**config.mk**
```make
export PLATFORM = asap7
export DESIGN_NAME = pong_match_ctrl
export DESIGN_NICKNAME = d
export VERILOG_FILES = /design/src/rtl/pong_pkg.sv /design/src/rtl/bcd_counter4.sv /design/src/rtl/pong_match_ctrl.sv
export SDC_FILE = /design/constraint.sdc
export NUM_CORES = 1
export LEC_CHECK = 0
export BUFFER_PORTS_ARGS = -buffer_cell BUFx2_ASAP7_75t_R
export CORE_AREA = 2.5 2.5 10.2 10.4
export CORNER = TC
export DETAILED_ROUTE_END_ITERATION = 8
export DIE_AREA = 0 0 12.7 12.9
export GPL_TIMING_DRIVEN = 0
export PLACE_DENSITY = 0.86
export SYNTH_ARGS = -nofsm -noshare
export SYNTH_HDL_FRONTEND = slang
export SYNTH_SLANG_ARGS = --single-unit
```
**constraint.sdc**
```tcl
# times in ps, capacitances in fF
create_clock -name clk25 -period 500 [get_ports clk25]
set_input_delay 50 -clock clk25 [delete_from_list [all_inputs] [get_ports clk25]]
set_output_delay 50 -clock clk25 [all_outputs]
set_load 1 [all_outputs]
```
**src/rtl/pong_pkg.sv**
```systemverilog
// Shared definitions for the pong match controller: state encoding, BCD digit
// width and default frame counts.
package pong_pkg;

  typedef enum logic [2:0] {
    ST_IDLE  = 3'd0,
    ST_SERVE = 3'd1,
    ST_PLAY  = 3'd2,
    ST_MISS  = 3'd3,
    ST_OVER  = 3'd4
  } state_e;

  localparam int BCD_W            = 4;
  localparam int SERVE_FRAMES_DEF = 60;
  localparam int MISS_FRAMES_DEF  = 63;

  function automatic int max_i(input int a, input int b);
    return (a > b) ? a : b;
  endfunction

endpackage

```
**src/rtl/bcd_counter4.sv**
```systemverilog
// Four-digit BCD score counter: increment with digit carry, synchronous clear,
// and saturation at 9999.
module bcd_counter4
  import pong_pkg::*;
(
  input  logic                 clk,
  input  logic                 rst_n,
  input  logic                 clr_i,
  input  logic                 inc_i,
  output logic [4*BCD_W-1:0]   cnt_o
);

  localparam logic [4*BCD_W-1:0] BCD_MAX = 16'h9999;

  logic [4*BCD_W-1:0] cnt_q, cnt_d;

  function automatic logic [4*BCD_W-1:0] bcd_inc(input logic [4*BCD_W-1:0] v);
    logic [4*BCD_W-1:0] r;
    logic               carry;
    r     = v;
    carry = 1'b1;
    if (v == BCD_MAX) return v;
    for (int i = 0; i < 4; i++) begin
      if (carry) begin
        if (r[i*BCD_W +: BCD_W] == 4'd9) begin
          r[i*BCD_W +: BCD_W] = 4'd0;
        end else begin
          r[i*BCD_W +: BCD_W] = r[i*BCD_W +: BCD_W] + 4'd1;
          carry = 1'b0;
        end
      end
    end
    return r;
  endfunction

  always_comb begin
    cnt_d = cnt_q;
    if (clr_i)      cnt_d = '0;
    else if (inc_i) cnt_d = bcd_inc(cnt_q);
  end

  always_ff @(posedge clk or negedge rst_n) begin
    if (!rst_n) cnt_q <= '0;
    else        cnt_q <= cnt_d;
  end

  assign cnt_o = cnt_q;

endmodule

```
**src/rtl/pong_match_ctrl.sv**
```systemverilog
// Match sequencer for the pong datapath: serve/play/miss/over flow, ball gating,
// lives count and BCD score.
module pong_match_ctrl
  import pong_pkg::*;
#(
  parameter int LIVES        = 3,
  parameter int SERVE_FRAMES = SERVE_FRAMES_DEF,
  parameter int MISS_FRAMES  = MISS_FRAMES_DEF,
  parameter int SYNC_STAGES  = 2
) (
  input  logic        clk25,
  input  logic        reset,
  input  logic        frame_tick,
  input  logic        start_btn,
  input  logic        paddle_hit,
  input  logic        ball_miss,
  output logic        ball_run,
  output logic        ball_reset,
  output logic        miss_flash,
  output logic        game_over,
  output logic [1:0]  lives,
  output logic [15:0] score_bcd,
  output logic [2:0]  state_out
);

  localparam int CNT_W = max_i(6, $clog2(max_i(SERVE_FRAMES, MISS_FRAMES) + 1));
  localparam logic [CNT_W-1:0] SERVE_LAST = CNT_W'(SERVE_FRAMES - 1);
  localparam logic [CNT_W-1:0] MISS_LAST  = CNT_W'(MISS_FRAMES - 1);
  localparam logic [1:0]       LIVES_INIT = 2'(LIVES);

  logic [SYNC_STAGES-1:0] sync_q;
  logic                   btn_prev_q;
  logic                   start_pulse;

  state_e           state_q, state_d;
  logic [CNT_W-1:0] cnt_q, cnt_d;
  logic [1:0]       lives_q, lives_d;
  logic             ball_run_q, ball_reset_q, miss_flash_q, game_over_q;
  logic             restart, reload;
  logic             score_inc;

  // Two-flop synchronizer, then rising edge so a held button starts only once.
  always_ff @(posedge clk25 or negedge reset) begin
    if (!reset) begin
      sync_q     <= '0;
      btn_prev_q <= 1'b0;
    end else begin
      sync_q     <= {sync_q[SYNC_STAGES-2:0], start_btn};
      btn_prev_q <= sync_q[SYNC_STAGES-1];
    end
  end

  assign start_pulse = sync_q[SYNC_STAGES-1] & ~btn_prev_q;

  always_comb begin
    state_d = state_q;
    cnt_d   = cnt_q;
    lives_d = lives_q;
    restart = 1'b0;
    reload  = 1'b0;
    case (state_q)
      ST_IDLE: begin
        if (start_pulse) restart = 1'b1;
      end
      ST_SERVE: begin
        if (frame_tick) begin
          if (cnt_q == SERVE_LAST) begin
            state_d = ST_PLAY;
            cnt_d   = '0;
          end else begin
            cnt_d = cnt_q + CNT_W'(1);
          end
        end
      end
      ST_PLAY: begin
        if (ball_miss) begin
          state_d = ST_MISS;
          lives_d = lives_q - 2'd1;
          cnt_d   = '0;
        end
      end
      ST_MISS: begin
        if (frame_tick) begin
          if (cnt_q == MISS_LAST) begin
            cnt_d = '0;
            if (lives_q == 2'd0) begin
              state_d = ST_OVER;
            end else begin
              state_d = ST_SERVE;
              reload  = 1'b1;
            end
          end else begin
            cnt_d = cnt_q + CNT_W'(1);
          end
        end
      end
      ST_OVER: begin
        if (start_pulse) restart = 1'b1;
      end
      default: begin
        state_d = ST_IDLE;
        cnt_d   = '0;
      end
    endcase
    if (restart) begin
      state_d = ST_SERVE;
      lives_d = LIVES_INIT;
      cnt_d   = '0;
    end
  end

  assign score_inc = (state_q == ST_PLAY) && paddle_hit;

  // Outputs are decoded from the next state so they line up with state_q.
  always_ff @(posedge clk25 or negedge reset) begin
    if (!reset) begin
      state_q      <= ST_IDLE;
      cnt_q        <= '0;
      lives_q      <= LIVES_INIT;
      ball_run_q   <= 1'b0;
      ball_reset_q <= 1'b0;
      miss_flash_q <= 1'b0;
      game_over_q  <= 1'b0;
    end else begin
      state_q      <= state_d;
      cnt_q        <= cnt_d;
      lives_q      <= lives_d;
      ball_run_q   <= (state_d == ST_PLAY);
      ball_reset_q <= restart | reload;
      miss_flash_q <= (state_d == ST_MISS);
      game_over_q  <= (state_d == ST_OVER);
    end
  end

  bcd_counter4 u_score (
    .clk   (clk25),
    .rst_n (reset),
    .clr_i (restart),
    .inc_i (score_inc),
    .cnt_o (score_bcd)
  );

  assign ball_run   = ball_run_q;
  assign ball_reset = ball_reset_q;
  assign miss_flash = miss_flash_q;
  assign game_over  = game_over_q;
  assign lives      = lives_q;
  assign state_out  = state_q;

endmodule

```
== Yosys cells after proc, flatten, opt, wreduce, memory -nomap -nowiden ==
Cells that the tools add are included.

* Magnitude comparators: 0
* Divide/modulo/power cells: 0
* Shift operators: 0
* $mul: 0
* $add $sub $neg: 6
* Equality and inequality tests: 19
* Multiplexer cells: 51
* Reductions and logical operators: 16
* Bitwise operators: 3

{| class="wikitable"
|+ Operators by type and width
! operator !! count
|-
| $mux 16 || 3
|-
| $mux 6 || 6
|-
| $mux 4 || 7
|-
| $pmux 6 s4 || 1
|-
| $mux 1 || 23
|-
| $mux 3 || 7
|-
| $add 4x1->4 const B || 4
|-
| $eq 16x16->1 const B || 1
|-
| $eq 4x4->1 const B || 4
|-
| $eq 3x2->1 const B || 4
|-
| $eq 6x6->1 const B || 2
|-
| $ne 3x3->1 const B || 4
|-
| $pmux 3 s4 || 1
|-
| $reduce_and 3->1 || 3
|-
| $reduce_bool 3->1 || 3
|-
| $add 6x1->6 const B || 1
|-
| $eq 3x3->1 const B || 2
|-
| $mux 2 || 3
|-
| $reduce_bool 2->1 || 3
|-
| $reduce_and 2->1 || 2
|-
| $reduce_and 4->1 || 1
|-
| $eq 3x1->1 const B || 1
|-
| $logic_not 3->1 || 1
|-
| $logic_not 2->1 || 1
|-
| 7 further kinds || 7
|}

* Flip-flop bits (word level): 34
* Logic and storage cells: 108
* Memories kept: 0
* Bits in writable memories: 0
* Bits of input ports: 6
* Bits in latches: 0
* Output and inout port bits: 25
* ROM bits: 0

== Longest topological paths before layout ==
Gate-level depths: netlist of the first run.

* Word-level depth: 20
* Mapped depth: 7
* Depth with buffers taken out: 5

== Modules after synthesis ==
Synthesis of the first run repeated with hierarchy kept, for this count alone.

* Cell total of the unflattened synthesis: 214
* Area total of the unflattened synthesis: 29.102 um^2

{| class="wikitable"
|+ Modules (own cells, without submodules)
! module !! instances !! sequential area each (um^2) !! area each (um^2) !! cells each
|-
| bcd_counter4 || 1 || 6.065 || 15.644 || 118
|-
| pong_match_ctrl || 1 || 6.444 || 13.457 || 96
|}

== Worst setup path after synthesis of the first run ==
OpenSTA, ideal clock, no wires.

* Path kind: register to register
* Start: reg u_score.cnt_q[9], in the netlist u_score.cnt_o[9]
* End: reg u_score.cnt_q[15], in the netlist u_score.cnt_o[15]
* Cell stages (with the launch flop): 6
* Buffers on the path: 0
* Path slack: 229.0 ps
* Required time: 491.5 ps
* Library setup time: 8.5 ps
* Data arrival time: 262.5 ps
* Clock period less this slack: 271.0 ps
* Path through: DFFASRHQNx1 INVx4 OR4x2 OR5x1 OA211x2 AO21x2

* Longest elaborated chain between the ends: 8
* Elaborated cells between the ends (all ways): 13
* Those cells by class: 3 x eq/ne; 8 x mux; 2 x reduce/logical

{| class="wikitable"
|+ RTL lines
! element !! line !! source
|-
| from (decl) || bcd_counter4.sv:15 || <nowiki>logic [4*BCD_W-1:0] cnt_q, cnt_d;</nowiki>
|-
| from (signal assigned) || bcd_counter4.sv:44 || <nowiki>else cnt_q <= cnt_d;</nowiki>
|-
| $eq 4x4->1 || bcd_counter4.sv:25 || <nowiki>if (r[i*BCD_W +: BCD_W] == 4'd9) begin</nowiki>
|-
| $mux 1 || bcd_counter4.sv:25 ||
|-
| $mux 1 || bcd_counter4.sv:24 || <nowiki>if (carry) begin</nowiki>
|-
| $mux 1 || bcd_counter4.sv:23 || <nowiki>for (int i = 0; i < 4; i++) begin</nowiki>
|-
| $mux 1 || bcd_counter4.sv:39 || <nowiki>else if (inc_i) cnt_d = bcd_inc(cnt_q);</nowiki>
|-
| $mux 1 || bcd_counter4.sv:38 || <nowiki>if (clr_i) cnt_d = '0;</nowiki>
|-
| $reduce_bool 3->1 (no line) || -- ||
|-
| $reduce_and 3->1 (no line) (*) || -- ||
|}

Every way passes the cells marked *; elsewhere a longest branch is shown, timed or not. The select of a mux whose other input is x is not followed.
A chain may end at the register's enable or synchronous reset.

== Worst setup path after layout of the first run ==
* Start: reg u_score.cnt_q[9], in the netlist u_score.cnt_o[9]
* End: reg u_score.cnt_q[14], in the netlist u_score.cnt_o[14]

Same word-level chain as after synthesis.

==> out/metrics.yaml, run 1 <==
outcome: "completed"
grt_pass1_wl_um: 1020
hold_depth: 2
grt_setup_unrepaired: "no"
hold_path_end: "sync_q[0]$_DFF_PN0_"
initial_core_util_pct: 53.8
cts_buffer_depth: 2
sw_frac_of_total_pct: 32.9
clkSinkCount: 33
htree_levels: 2
routed_via_density: 6.91
postSynthCellCount: 228
cap_violations: 0
power.leakage_nw: 32.1
clockPowerShare_pct: 41.0
async_flop_share_pct: 100
cp_data_arrival_time_ps: 328
layout.cells.non_filler: 355
cp.required_ps: 539
slew_violations: 0
r2r_end: "u_score.cnt_o[14]$_DFFE_PN0P_"
hold_viol_final: 0
m4WireLength_um: 72
die-height_um: 12.9
min_from: "start_btn"
timing.fmax_mhz: 3460
final_cell_mix: "BUFx2, DFFASRHQNx1, TIEHIx1"
period_share_pct: 57.9
die_area_sq_um: 164
root_buffer: "BUFx2"
coreArea_sq_um: 57.6
seq_area_frac_synth_pct: 40.4
skew_ps: 5.59
critPathKind: "flop to flop"
port_buffers: 30
worstSetupStartpoint: "u_score.cnt_o[9]$_DFFE_PN0P_"
power_frac_seq_pct: 42.5
vias: 2454
ir_drop_v: 0.00108
dr.pass1.iters: 3
ys_ff_latch: 33
grt_pass1_vias: 2171
wl_um: 650
rows: 28
n_antenna_cell: 0
netlist-cell-type-count: 42
cts_setup_buffers: 0
power_frac_comb_pct: 16.5
synthTopCellsByArea: "DFFASRHQNx1, AND4x1, OR3x1, AND3x1, INVx1"
hp-class: "input pin to flop"
syn-mean-instance-area_sq_um: 0.136
cts_tree: "done"
post-route-util_pct: 64.5
ant_nets: 0
fp.dieW_um: 12.7
tns_ps: 0
yosysTopAreaCellShare_pct: 40.4
grt_max_degree: 34
power_switching_mw: 0.0450
wl_m2_um: 233
layout-drive-gt1-share_pct: 33.8
p_int_mw: 0.0918
r2r_start: "u_score.cnt_o[9]$_DFFE_PN0P_"
gp_congestion: 0.555
synth_ff_type: "DFFASRHQNx1"
clkTransAtPathRegs_ps: 33
regToRegSetupSlack_ps: 211
globalRouteOverflowTotal: 0
setup_viol: 0
p_per_area_nw_per_um2: 3690
syn_area_sq_um: 31.0
m3_length_um: 323
final_nets: 304
clk_latency_ps: 53
mostFrequentLayoutCell: "BUFx2"
drc_errors: 0
min_period_ps: 289
dp_hpwl_um: 492
synth_top_cell_by_area: "DFFASRHQNx1"
drt_iter0_drc: 102
ys.warnings.count: 1
r2r_cells: 5
wl_per_cell_um: 1.83
relSlewSlack_pct: 52.4
tightest_slew_ps: 152
cts_buffers: 5
io_pins: 31
start_kind: "flop"
areaGrowthSynthToFinish_pct: 19.9
track_usage_pct: 4.71
end_kind: "flop"
dpl.cell_count: 346
worstPathMaxFanout: 6
==> power groups by stage <==
stage                     Sequential (mW)  Combinational, mW  Clock [mW]
final                              0.0581             0.0226      0.0561
after global routing               0.0583             0.0237      0.0589
after CTS                          0.0581             0.0223      0.0564
after detailed placement           0.0600             0.0222           0
after global placement             0.0599             0.0217           0
after floorplan                    0.0596             0.0183           0
==> Yosys cell counts, types with 2 or more instances <==
cell type and n:
AND2x2 9, OAI21x1 5, INVx2 3, AO32x1 2
OR2x2 3, AND4x1 15, OR4x2 6, AND3x1 14
BUFx2 6, OR4x1 5, OR3x1 17, AND5x1 2
AOI211x1 2, NAND2x1 8, AO21x1 13, INVx4 3
OA21x2 10, BUFx6f 4, OA211x2 7, XNOR2x2 2
DFFASRHQNx1 33, AOI21x1 3, INVx1 28, NOR2x1 7
OR5x1 4
==> layer usage <==
layer	track usage (%)	part of all wire (%)
M7	0	0
M6	0	0
M5	1.34	3.2
M4	1.77	11
M3	9.26	50
M2	10.5	36
==> worst max-delay path: stages (launching register included) <==
cell and delay [ps]:
DFFASRHQNx1 86, INVx4 14, OR4x2 55, OR5x1 65, XNOR2x2 36, AND2x2 19
==> timing repair <==
action,4_1_cts,5_1_grt
gates resized for setup,0,0
endpoints found under the hold margin,1,0
hold buffers,1,0
==> logic make-up (layout without fill, tap and decap cells) <==
group | after synthesis | after routing | synth area share (%)
other cells | 1 | 33 | 0.141
xor+xnor | 3 | 3 | 1.60
compound gates | 51 | 51 | 19.3
simple gates | 94 | 94 | 29.3
flops | 33 | 33 | 40.4
buf+inv | 46 | 85 | 9.27
==> how the worst max path moves through the flow <==
stage	to	slack (ps)	cells after the start
finish	u_score.cnt_o[14]$_DFFE_PN0P_	211	5
floorplan	u_score.cnt_o[15]$_DFFE_PN0P_	229	5
CTS	u_score.cnt_o[14]$_DFFE_PN0P_	213	5
global route	u_score.cnt_o[14]$_DFFE_PN0P_	203	5
detailed placement	u_score.cnt_o[15]$_DFFE_PN0P_	217	5
global placement	u_score.cnt_o[15]$_DFFE_PN0P_	217	5
==> through the flow <==
| step | setup slack, ps | power, mW | area [sq um] | hold slack, ps |
|---|---|---|---|---|
| finish | 211 | 0.137 | 37.1 | 9.20 |
| global route | 203 | 0.141 | 37.1 | 6.27 |
| CTS | 213 | 0.137 | 37.1 | 8.52 |
| detailed placement | 217 | 0.0822 | 36.2 | 48.5 |
| global placement | 217 | 0.0817 | 36.2 | 47.0 |
| floorplan | 229 | 0.0779 | 32.4 | 23.3 |
==> final cells by class <==
class	count	area, sq um
repair buffers	31	2.26
clock inverters	1	0.0875
inverters	35	1.76
well taps	56	1.63
tie cells	33	1.44
plain buffers	11	1.11
flip-flops and latches	33	12.5
fillers	299	20.4
clock buffers	7	0.773
multi-input cells	148	15.5
==> state kept, by name, indices dropped and copies added, names as in the netlist <==
| register | cells |
|---|---|
| lives | 2 |
| cnt_q | 6 |
| btn_prev_q | 1 |
| state_out | 3 |
| u_score.cnt_o | 16 |
| ball_run | 1 |
| miss_flash | 1 |
| ball_reset | 1 |
| sync_q | 2 |
Power figures use the tool's default switching activity.
==> run 2, diff against run 1 <==
--- a/config.mk
+++ b/config.mk
@@ -5,13 +5,14 @@
 export SDC_FILE = /design/constraint.sdc
 export NUM_CORES = 1
 export LEC_CHECK = 0
+export ABC_AREA = 1
 export BUFFER_PORTS_ARGS = -buffer_cell BUFx2_ASAP7_75t_R
-export CORE_AREA = 2.5 2.5 10.2 10.4
+export CORE_AREA = 2.5 2.5 10.6 10.8
 export CORNER = TC
 export DETAILED_ROUTE_END_ITERATION = 8
-export DIE_AREA = 0 0 12.7 12.9
+export DIE_AREA = 0 0 13.1 13.3
 export GPL_TIMING_DRIVEN = 0
-export PLACE_DENSITY = 0.86
+export PLACE_DENSITY = 0.87
 export SYNTH_ARGS = -nofsm -noshare
 export SYNTH_HDL_FRONTEND = slang
 export SYNTH_SLANG_ARGS = --single-unit
==> constraint.sdc (replaced) <==
# times in ps, capacitances in fF
create_clock -name clk25 -period 250 [get_ports clk25]
set_input_delay 25 -clock clk25 [delete_from_list [all_inputs] [get_ports clk25]]
set_output_delay 25 -clock clk25 [all_outputs]
set_load 1 [all_outputs]
==> out/metrics.yaml, run 2 <==
grt_max_degree: 34  # unchanged
start_kind: "flop"
cts_buffers: 5  # unchanged
cap_violations: 0  # unchanged
r2r_end: "u_score.cnt_o[9]$_DFFE_PN0P_"
finalWorstSetupSlack_ps: -9.94  # -221 ps
cts_tree: "done"
vias: 2454  # unchanged
crit_path_end: "u_score.cnt_o[9]$_DFFE_PN0P_"
r2r_cells: 7  # +2
hold_viol_final: 0  # unchanged
grt_pass1_wl_um: 1150  # +12%
areaGrowthSynthToFinish_pct: 31.7
grt_util_m4_pct: 1.91  # +0.13 points
n_antenna_cell: 0  # unchanged
coreArea_sq_um: 65.2  # +13%
layout-drive-gt1-share_pct: 39.6  # +5.8 points
slew_violations: 0  # unchanged
globalRouteOverflowTotal: 0  # unchanged
yosysMostFrequentCell: "DFFASRHQNx1"
wl_um: 693  # +6.6%
final_cell_mix: "BUFx2, BUFx3, DFFASRHQNx1, TIEHIx1, NOR2x1"
dp_hpwl_um: 479  # -2.6%
grtUsagem3_pct: 11.3  # +2.0 points
rows: 30  # +7.1%
worstPathMaxFanout: 6  # unchanged
track_usage_pct: 5.03  # +0.32 points
power.total_mw: 0.874  # +540%
clkTransAtPathRegs_ps: 34  # about the same
relSlewSlack_pct: 51.7  # -0.71 points
mostFrequentLayoutCell: "BUFx2"
setup_viol: 15  # +15
post-route-util_pct: 67.1  # +2.6 points
globalRoute.busiestLayer: "M3"
timing.fmax_mhz: 3850  # +11%
ant_nets: 0  # unchanged
r2r_start: "state_out[1]$_DFF_PN0_"
ys_ff_latch: 33  # unchanged
io_pins: 31  # unchanged
port_buffers: 30  # unchanged
critPathKind: "flop to flop"
synthTopCellsByArea: "DFFASRHQNx1, NAND2x1, NOR2x1, OAI21x1, AOI21x1"
hp-class: "input pin to asynchronous set/reset pin"
cts_buffer_depth: 2  # unchanged
largest_reg_flops: 16  # unchanged
failed_checks: "negative setup slack"
use_m2_pct: 9.94  # -0.55 points
synthTopCellsByCount: "DFFASRHQNx1, NAND2x1, INVx1, NOR2x1, OAI21x1"
gp_congestion: 0.501  # -9.9%
postSynthCellCount: 249  # +9.2%
fp.dieW_um: 13.1  # +3.1%
grt_pass1_vias: 2418  # +11%
die_area_sq_um: 174  # +6.3%
seq_area_frac_synth_pct: 37.7  # -2.7 points
end_kind: "flop"
power.leakage_nw: 36.8  # +15%
clkSinkCount: 33  # unchanged
initial_core_util_pct: 50.9  # -2.9 points
yosysTopAreaCellShare_pct: 37.7  # -2.7 points
final_nets: 369  # +21%
ir_drop_v: 0.00517  # +380%
wl_per_cell_um: 1.63  # -11%
dr.pass1.iters: 2  # -1
p_per_area_nw_per_um2: 20000  # +440%
period_share_pct: 104  # +46 points
outcome: "complete, but fails checks"
root_buffer: "BUFx2"
pre_cts_ws_ps: -25.2  # -242 ps
routed_via_density: 5.79  # -16%
die-height_um: 13.3  # +3.1%
clk_latency_ps: 53  # about the same
tightest_slew_ps: 155  # +2.26 ps
cp.required_ps: 284  # -254 ps
async_flop_share_pct: 100  # unchanged
ys.warnings.count: 1  # unchanged
htree_levels: 2  # unchanged
drt_iter0_drc: 45  # -56%
regToRegSetupSlack_ps: -10  # -221 ps
worstSetupStartpoint: "state_out[1]$_DFF_PN0_"
syn-mean-instance-area_sq_um: 0.133  # -1.9%
min_period_ps: 260  # -29.4 ps
syn_area_sq_um: 33.2  # +7.2%
drc_errors: 0  # unchanged
cp_data_arrival_time_ps: 294  # -34 ps
synth_top_cell_by_area: "DFFASRHQNx1"
grt_setup_unrepaired: "yes"
netlist-cell-type-count: 29  # -31%
skew_ps: 5.02  # -0.565 ps
synth_ff_type: "DFFASRHQNx1"
## run 2: changes by cell type in the layout (fill, tap and decap cells not counted), sizes merged, moves of 8 or more
cell | before | now
BUF | 49 | 88
NAND2 | 8 | 36
NOR2 | 7 | 30
OAI21 | 5 | 19
AND4 | 16 | 4
OR4 | 11 | 0
AOI21 | 3 | 12
INV | 36 | 45
OR3 | 17 | 8
XOR2 | 0 | 8
## run 2: logic make-up after synthesis
logic type      after synthesis  share of synthesized area, %
simple gates                102                          30.5
compound gates               53                          17.4
buf+inv                      50                          9.40
flops                        33                          37.7
xor+xnor                     10                          4.83
other cells                   1                         0.132
## run 2: where the power goes
group	leakage [nW]	switching [mW]	internal [mW]
Sequential	5.24	0.0398	0.180
Clock	0.725	0.0547	0.0392
Combinational	30.8	0.291	0.269
Total	36.8	0.386	0.488
## run 2: metrics by stage
stage	cell area, sq um	instances	hold slack (ps)	TNS, ps
2_1_floorplan	34.7	281	-1.67	-56.8
3_3_place_gp	38.7	371	30.4	-263
3_5_place_dp	38.7	371	30.5	-293
4_1_cts	43.1	418	1.33	-42.3
5_1_grt	43.7	424	6.98	-214
6_report	43.7	424	8.22	-72.4
## run 2: how the worst min path moves through the flow
stage                                    to  slack [ps]        from  cells past startpoint
6_report       u_score.cnt_o[6]$_DFFE_PN0P_           8       reset                      2
5_1_grt                miss_flash$_DFF_PN0_           7  frame_tick                      4
4_1_cts                 sync_q[0]$_DFF_PN0_           1   start_btn                      3
3_5_place_dp            sync_q[0]$_DFF_PN0_          31   start_btn                      1
3_3_place_gp            sync_q[0]$_DFF_PN0_          30   start_btn                      1
2_1_floorplan          lives[0]$_DFFE_PN1P_          -2       reset                      0
## run 2: critical path, cell delays in order (launching register included)
cell and delay (ps):
DFFASRHQNx1 66, BUFx3 29, INVx3 10, AND4x1 37, OAI21x1 22, AOI21x1 41, NAND3x1 20, NAND2x1 15
## run 2: what timing repair did
action | 4_1_cts | 5_1_grt
pin swaps | 15 | 12
cloned | 2 | 0
setup buffers | 34 | 5
endpoints found under the hold margin | 32 | 1
resized for setup | 5 | 1
hold buffers | 3 | 1
endpoints found under the setup margin | 23 | 21
## run 2: area by class of cell
cell class,count,area [sq um]
fill,328,21.5
buffer,6,0.802
clock buffer,7,0.612
tap,60,1.75
inverter,44,2.36
clock inverter,1,0.0729
multi-input combinational,165,17.7
timing repair buffer,75,6.42
tie,33,1.44
sequential,33,12.5
## run 2: routing by layer
metal / vias to the layer above / routed length [um]
M1: 980 / -
M2: 1332 / 230
M3: 120 / 383
M4: 22 / 65
M5: 0 / 14
M6: 0 / 0
M7: - / 0
==> run 3, diff against run 2 <==
--- a/config.mk
+++ b/config.mk
@@ -7,12 +7,13 @@
 export LEC_CHECK = 0
 export ABC_AREA = 1
 export BUFFER_PORTS_ARGS = -buffer_cell BUFx2_ASAP7_75t_R
-export CORE_AREA = 2.5 2.5 10.6 10.8
+export CORE_AREA = 2.5 2.5 10.5 10.7
 export CORNER = TC
+export CTS_BUF_LIST = BUFx4_ASAP7_75t_R BUFx8_ASAP7_75t_R
 export DETAILED_ROUTE_END_ITERATION = 8
-export DIE_AREA = 0 0 13.1 13.3
+export DIE_AREA = 0 0 13 13.2
 export GPL_TIMING_DRIVEN = 0
-export PLACE_DENSITY = 0.87
+export PLACE_DENSITY = 0.88
 export SYNTH_ARGS = -nofsm -noshare
 export SYNTH_HDL_FRONTEND = slang
 export SYNTH_SLANG_ARGS = --single-unit
==> out/metrics.yaml, run 3 (synthesized netlist as in run 2, its figures left out) <==
io_pins: 31  # unchanged
hold_viol_final: 0  # unchanged
initial_core_util_pct: 53.4  # +2.5 points
m3_length_um: 387  # +1.0%
largest_reg_flops: 16  # unchanged
start_kind: "flop"
p_per_area_nw_per_um2: 20200  # +1.2%
htree_levels: 2  # unchanged
clkSinkCount: 33  # unchanged
end_kind: "flop"
slew_violations: 0  # unchanged
cts_buffer_depth: 2  # unchanged
drc_errors: 0  # unchanged
r2r_end: "u_score.cnt_o[8]$_DFFE_PN0P_"
track_usage_pct: 4.79  # -0.24 points
fp.dieW_um: 13  # -0.76%
ir_drop_v: 0.00443  # -14%
regArea_sq_um: 12.5  # unchanged
grt_max_degree: 34  # unchanged
gp_congestion: 0.555  # +11%
cp.required_ps: 288  # +3 ps
clk_latency_ps: 55  # +2 ps
layout.cells.non_filler: 417  # -1.7%
critPathKind: "flop to flop"
cp_data_arrival_time_ps: 290  # -4 ps
power.total_mw: 0.886  # +1.3%
min_from: "start_btn"
vias: 2420  # -1.4%
layout-drive-gt1-share_pct: 38.7  # -0.84 points
outcome: "complete, but fails checks"
dr.pass1.iters: 2  # unchanged
rows: 29  # -3.3%
wl_m2_um: 212  # -7.8%
drt_iter0_drc: 69  # +53%
min_period_ps: 252  # -7.52 ps
wl_per_cell_um: 1.62  # -0.67%
wl_um: 677  # -2.3%
post-route-util_pct: 70.4  # +3.3 points
final_nets: 364  # -1.4%
worstPathMaxFanout: 5  # -1
die-height_um: 13.2  # -0.75%
m4WireLength_um: 59  # -9.2%
tightest_slew_ps: 147  # -7.42 ps
setup_viol: 4  # -11
r2r_start: "u_score.cnt_o[0]$_DFFE_PN0P_"
nFillCells: 292  # -11%
clkTransAtPathRegs_ps: 21  # -13 ps
hold_path_end: "sync_q[0]$_DFF_PN0_"
routed_via_density: 5.80  # +0.27%
root_buffer: "BUFx4"
power.leakage_nw: 37.3  # +1.4%
cts_buffers: 5  # unchanged
globalRouteOverflowTotal: 0  # unchanged
grt_pass1_vias: 2281  # -5.7%
cap_violations: 0  # unchanged
dpl.cell_count: 369  # -0.54%
hold_ws_ps: 4.29  # -3.93 ps
regToRegSetupSlack_ps: -2  # +8 ps
final_cell_mix: "BUFx2, DFFASRHQNx1, TIEHIx1"
grt_setup_unrepaired: "yes"
areaGrowthSynthToFinish_pct: 31.9
hold_depth: 3
timing.fmax_mhz: 3960  # +3.0%
hp-class: "input pin to flop"
r2r_cells: 9  # +2
die_area_sq_um: 172  # -1.5%
cts_tree: "done"
skew_ps: 3.31  # -1.71 ps
relSlewSlack_pct: 54.0  # +2.3 points
ant_nets: 0  # unchanged
port_buffers: 30  # unchanged
coreArea_sq_um: 62.2  # -4.6%
dp_hpwl_um: 467  # -2.5%
period_share_pct: 101  # -3.0 points
finalWorstSetupSlack_ps: -2.43  # +7.52 ps
grt_pass1_wl_um: 1080  # -6.4%
failed_checks: "negative setup slack"
mostFrequentLayoutCell: "BUFx2"
multi_input_comb_area_sq_um: 17.9  # +0.90%
n_antenna_cell: 0  # unchanged
run 3: cell types whose count changed in the layout (fill, tap and decap cells not counted), sizes merged:
cell / previous run / this run
BUF: 88 / 83
run 3: worst max path at each step:
stage | end | startpoint | cells after the start | slack (ps)
finish | u_score.cnt_o[8]$_DFFE_PN0P_ | u_score.cnt_o[0]$_DFFE_PN0P_ | 9 | -2
CTS | u_score.cnt_o[8]$_DFFE_PN0P_ | state_out[1]$_DFF_PN0_ | 8 | -3
detailed placement | cnt_q[3]$_DFFE_PN0P_ | state_out[1]$_DFF_PN0_ | 7 | -24
floorplan | cnt_q[3]$_DFFE_PN0P_ | state_out[1]$_DFF_PN0_ | 7 | -10
global placement | cnt_q[3]$_DFFE_PN0P_ | state_out[1]$_DFF_PN0_ | 7 | -24
global route | u_score.cnt_o[10]$_DFFE_PN0P_ | u_score.cnt_o[5]$_DFFE_PN0P_ | 9 | -11
run 3: layout make-up:
cell class              instances  area share, %
multi-input cells             165           40.9
flip-flops and latches         33           28.6
repair buffers                 70           14.0
inverters                      44           5.36
well taps                      58           3.87
tie cells                      33           3.30
clock buffers                   7           1.97
plain buffers                   6           1.83
clock inverters                 1          0.133
run 3: per-stage QoR:
step | TNS [ps] | instance area [sq um] | worst slack [ps]
detailed placement | -305 | 38.6 | -24.1
global route | -82.6 | 43.8 | -10.8
CTS | -10.7 | 42.5 | -3.06
global placement | -263 | 38.6 | -23.9
floorplan | -56.8 | 34.7 | -9.60
finish | -6.54 | 43.8 | -2.43
run 3: critical path: stages, from the launching register on:
cell         delay (ps)
DFFASRHQNx1          77
BUFx3                33
NOR2x1               12
NAND2x1              13
NOR2x1               15
AOI21x1              13
OAI21x1              21
BUFx6f               25
OAI21x1              11
NAND2x1              12
run 3: where the power goes:
part           switching [mW]  internal [mW]
registers              0.0372          0.181
logic                   0.294          0.258
clock network          0.0527         0.0637
run 3: layer usage:
| layer | share of wire [%] | GRT usage, % |
|---|---|---|
| M6 | 0 | 0 |
| M7 | 0 | 0 |
| M5 | 2.5 | 1.11 |
| M2 | 31 | 9.17 |
| M4 | 8.7 | 2.04 |
| M3 | 57 | 10.7 |
run 3: repair_timing:
item,CTS,global route
gates resized for setup,6,3
cloned,2,0
hold endpoints to repair,32,0
endpoints found under the setup margin,23,21
setup buffers,24,11
pin swaps,7,10
hold buffers,3,0
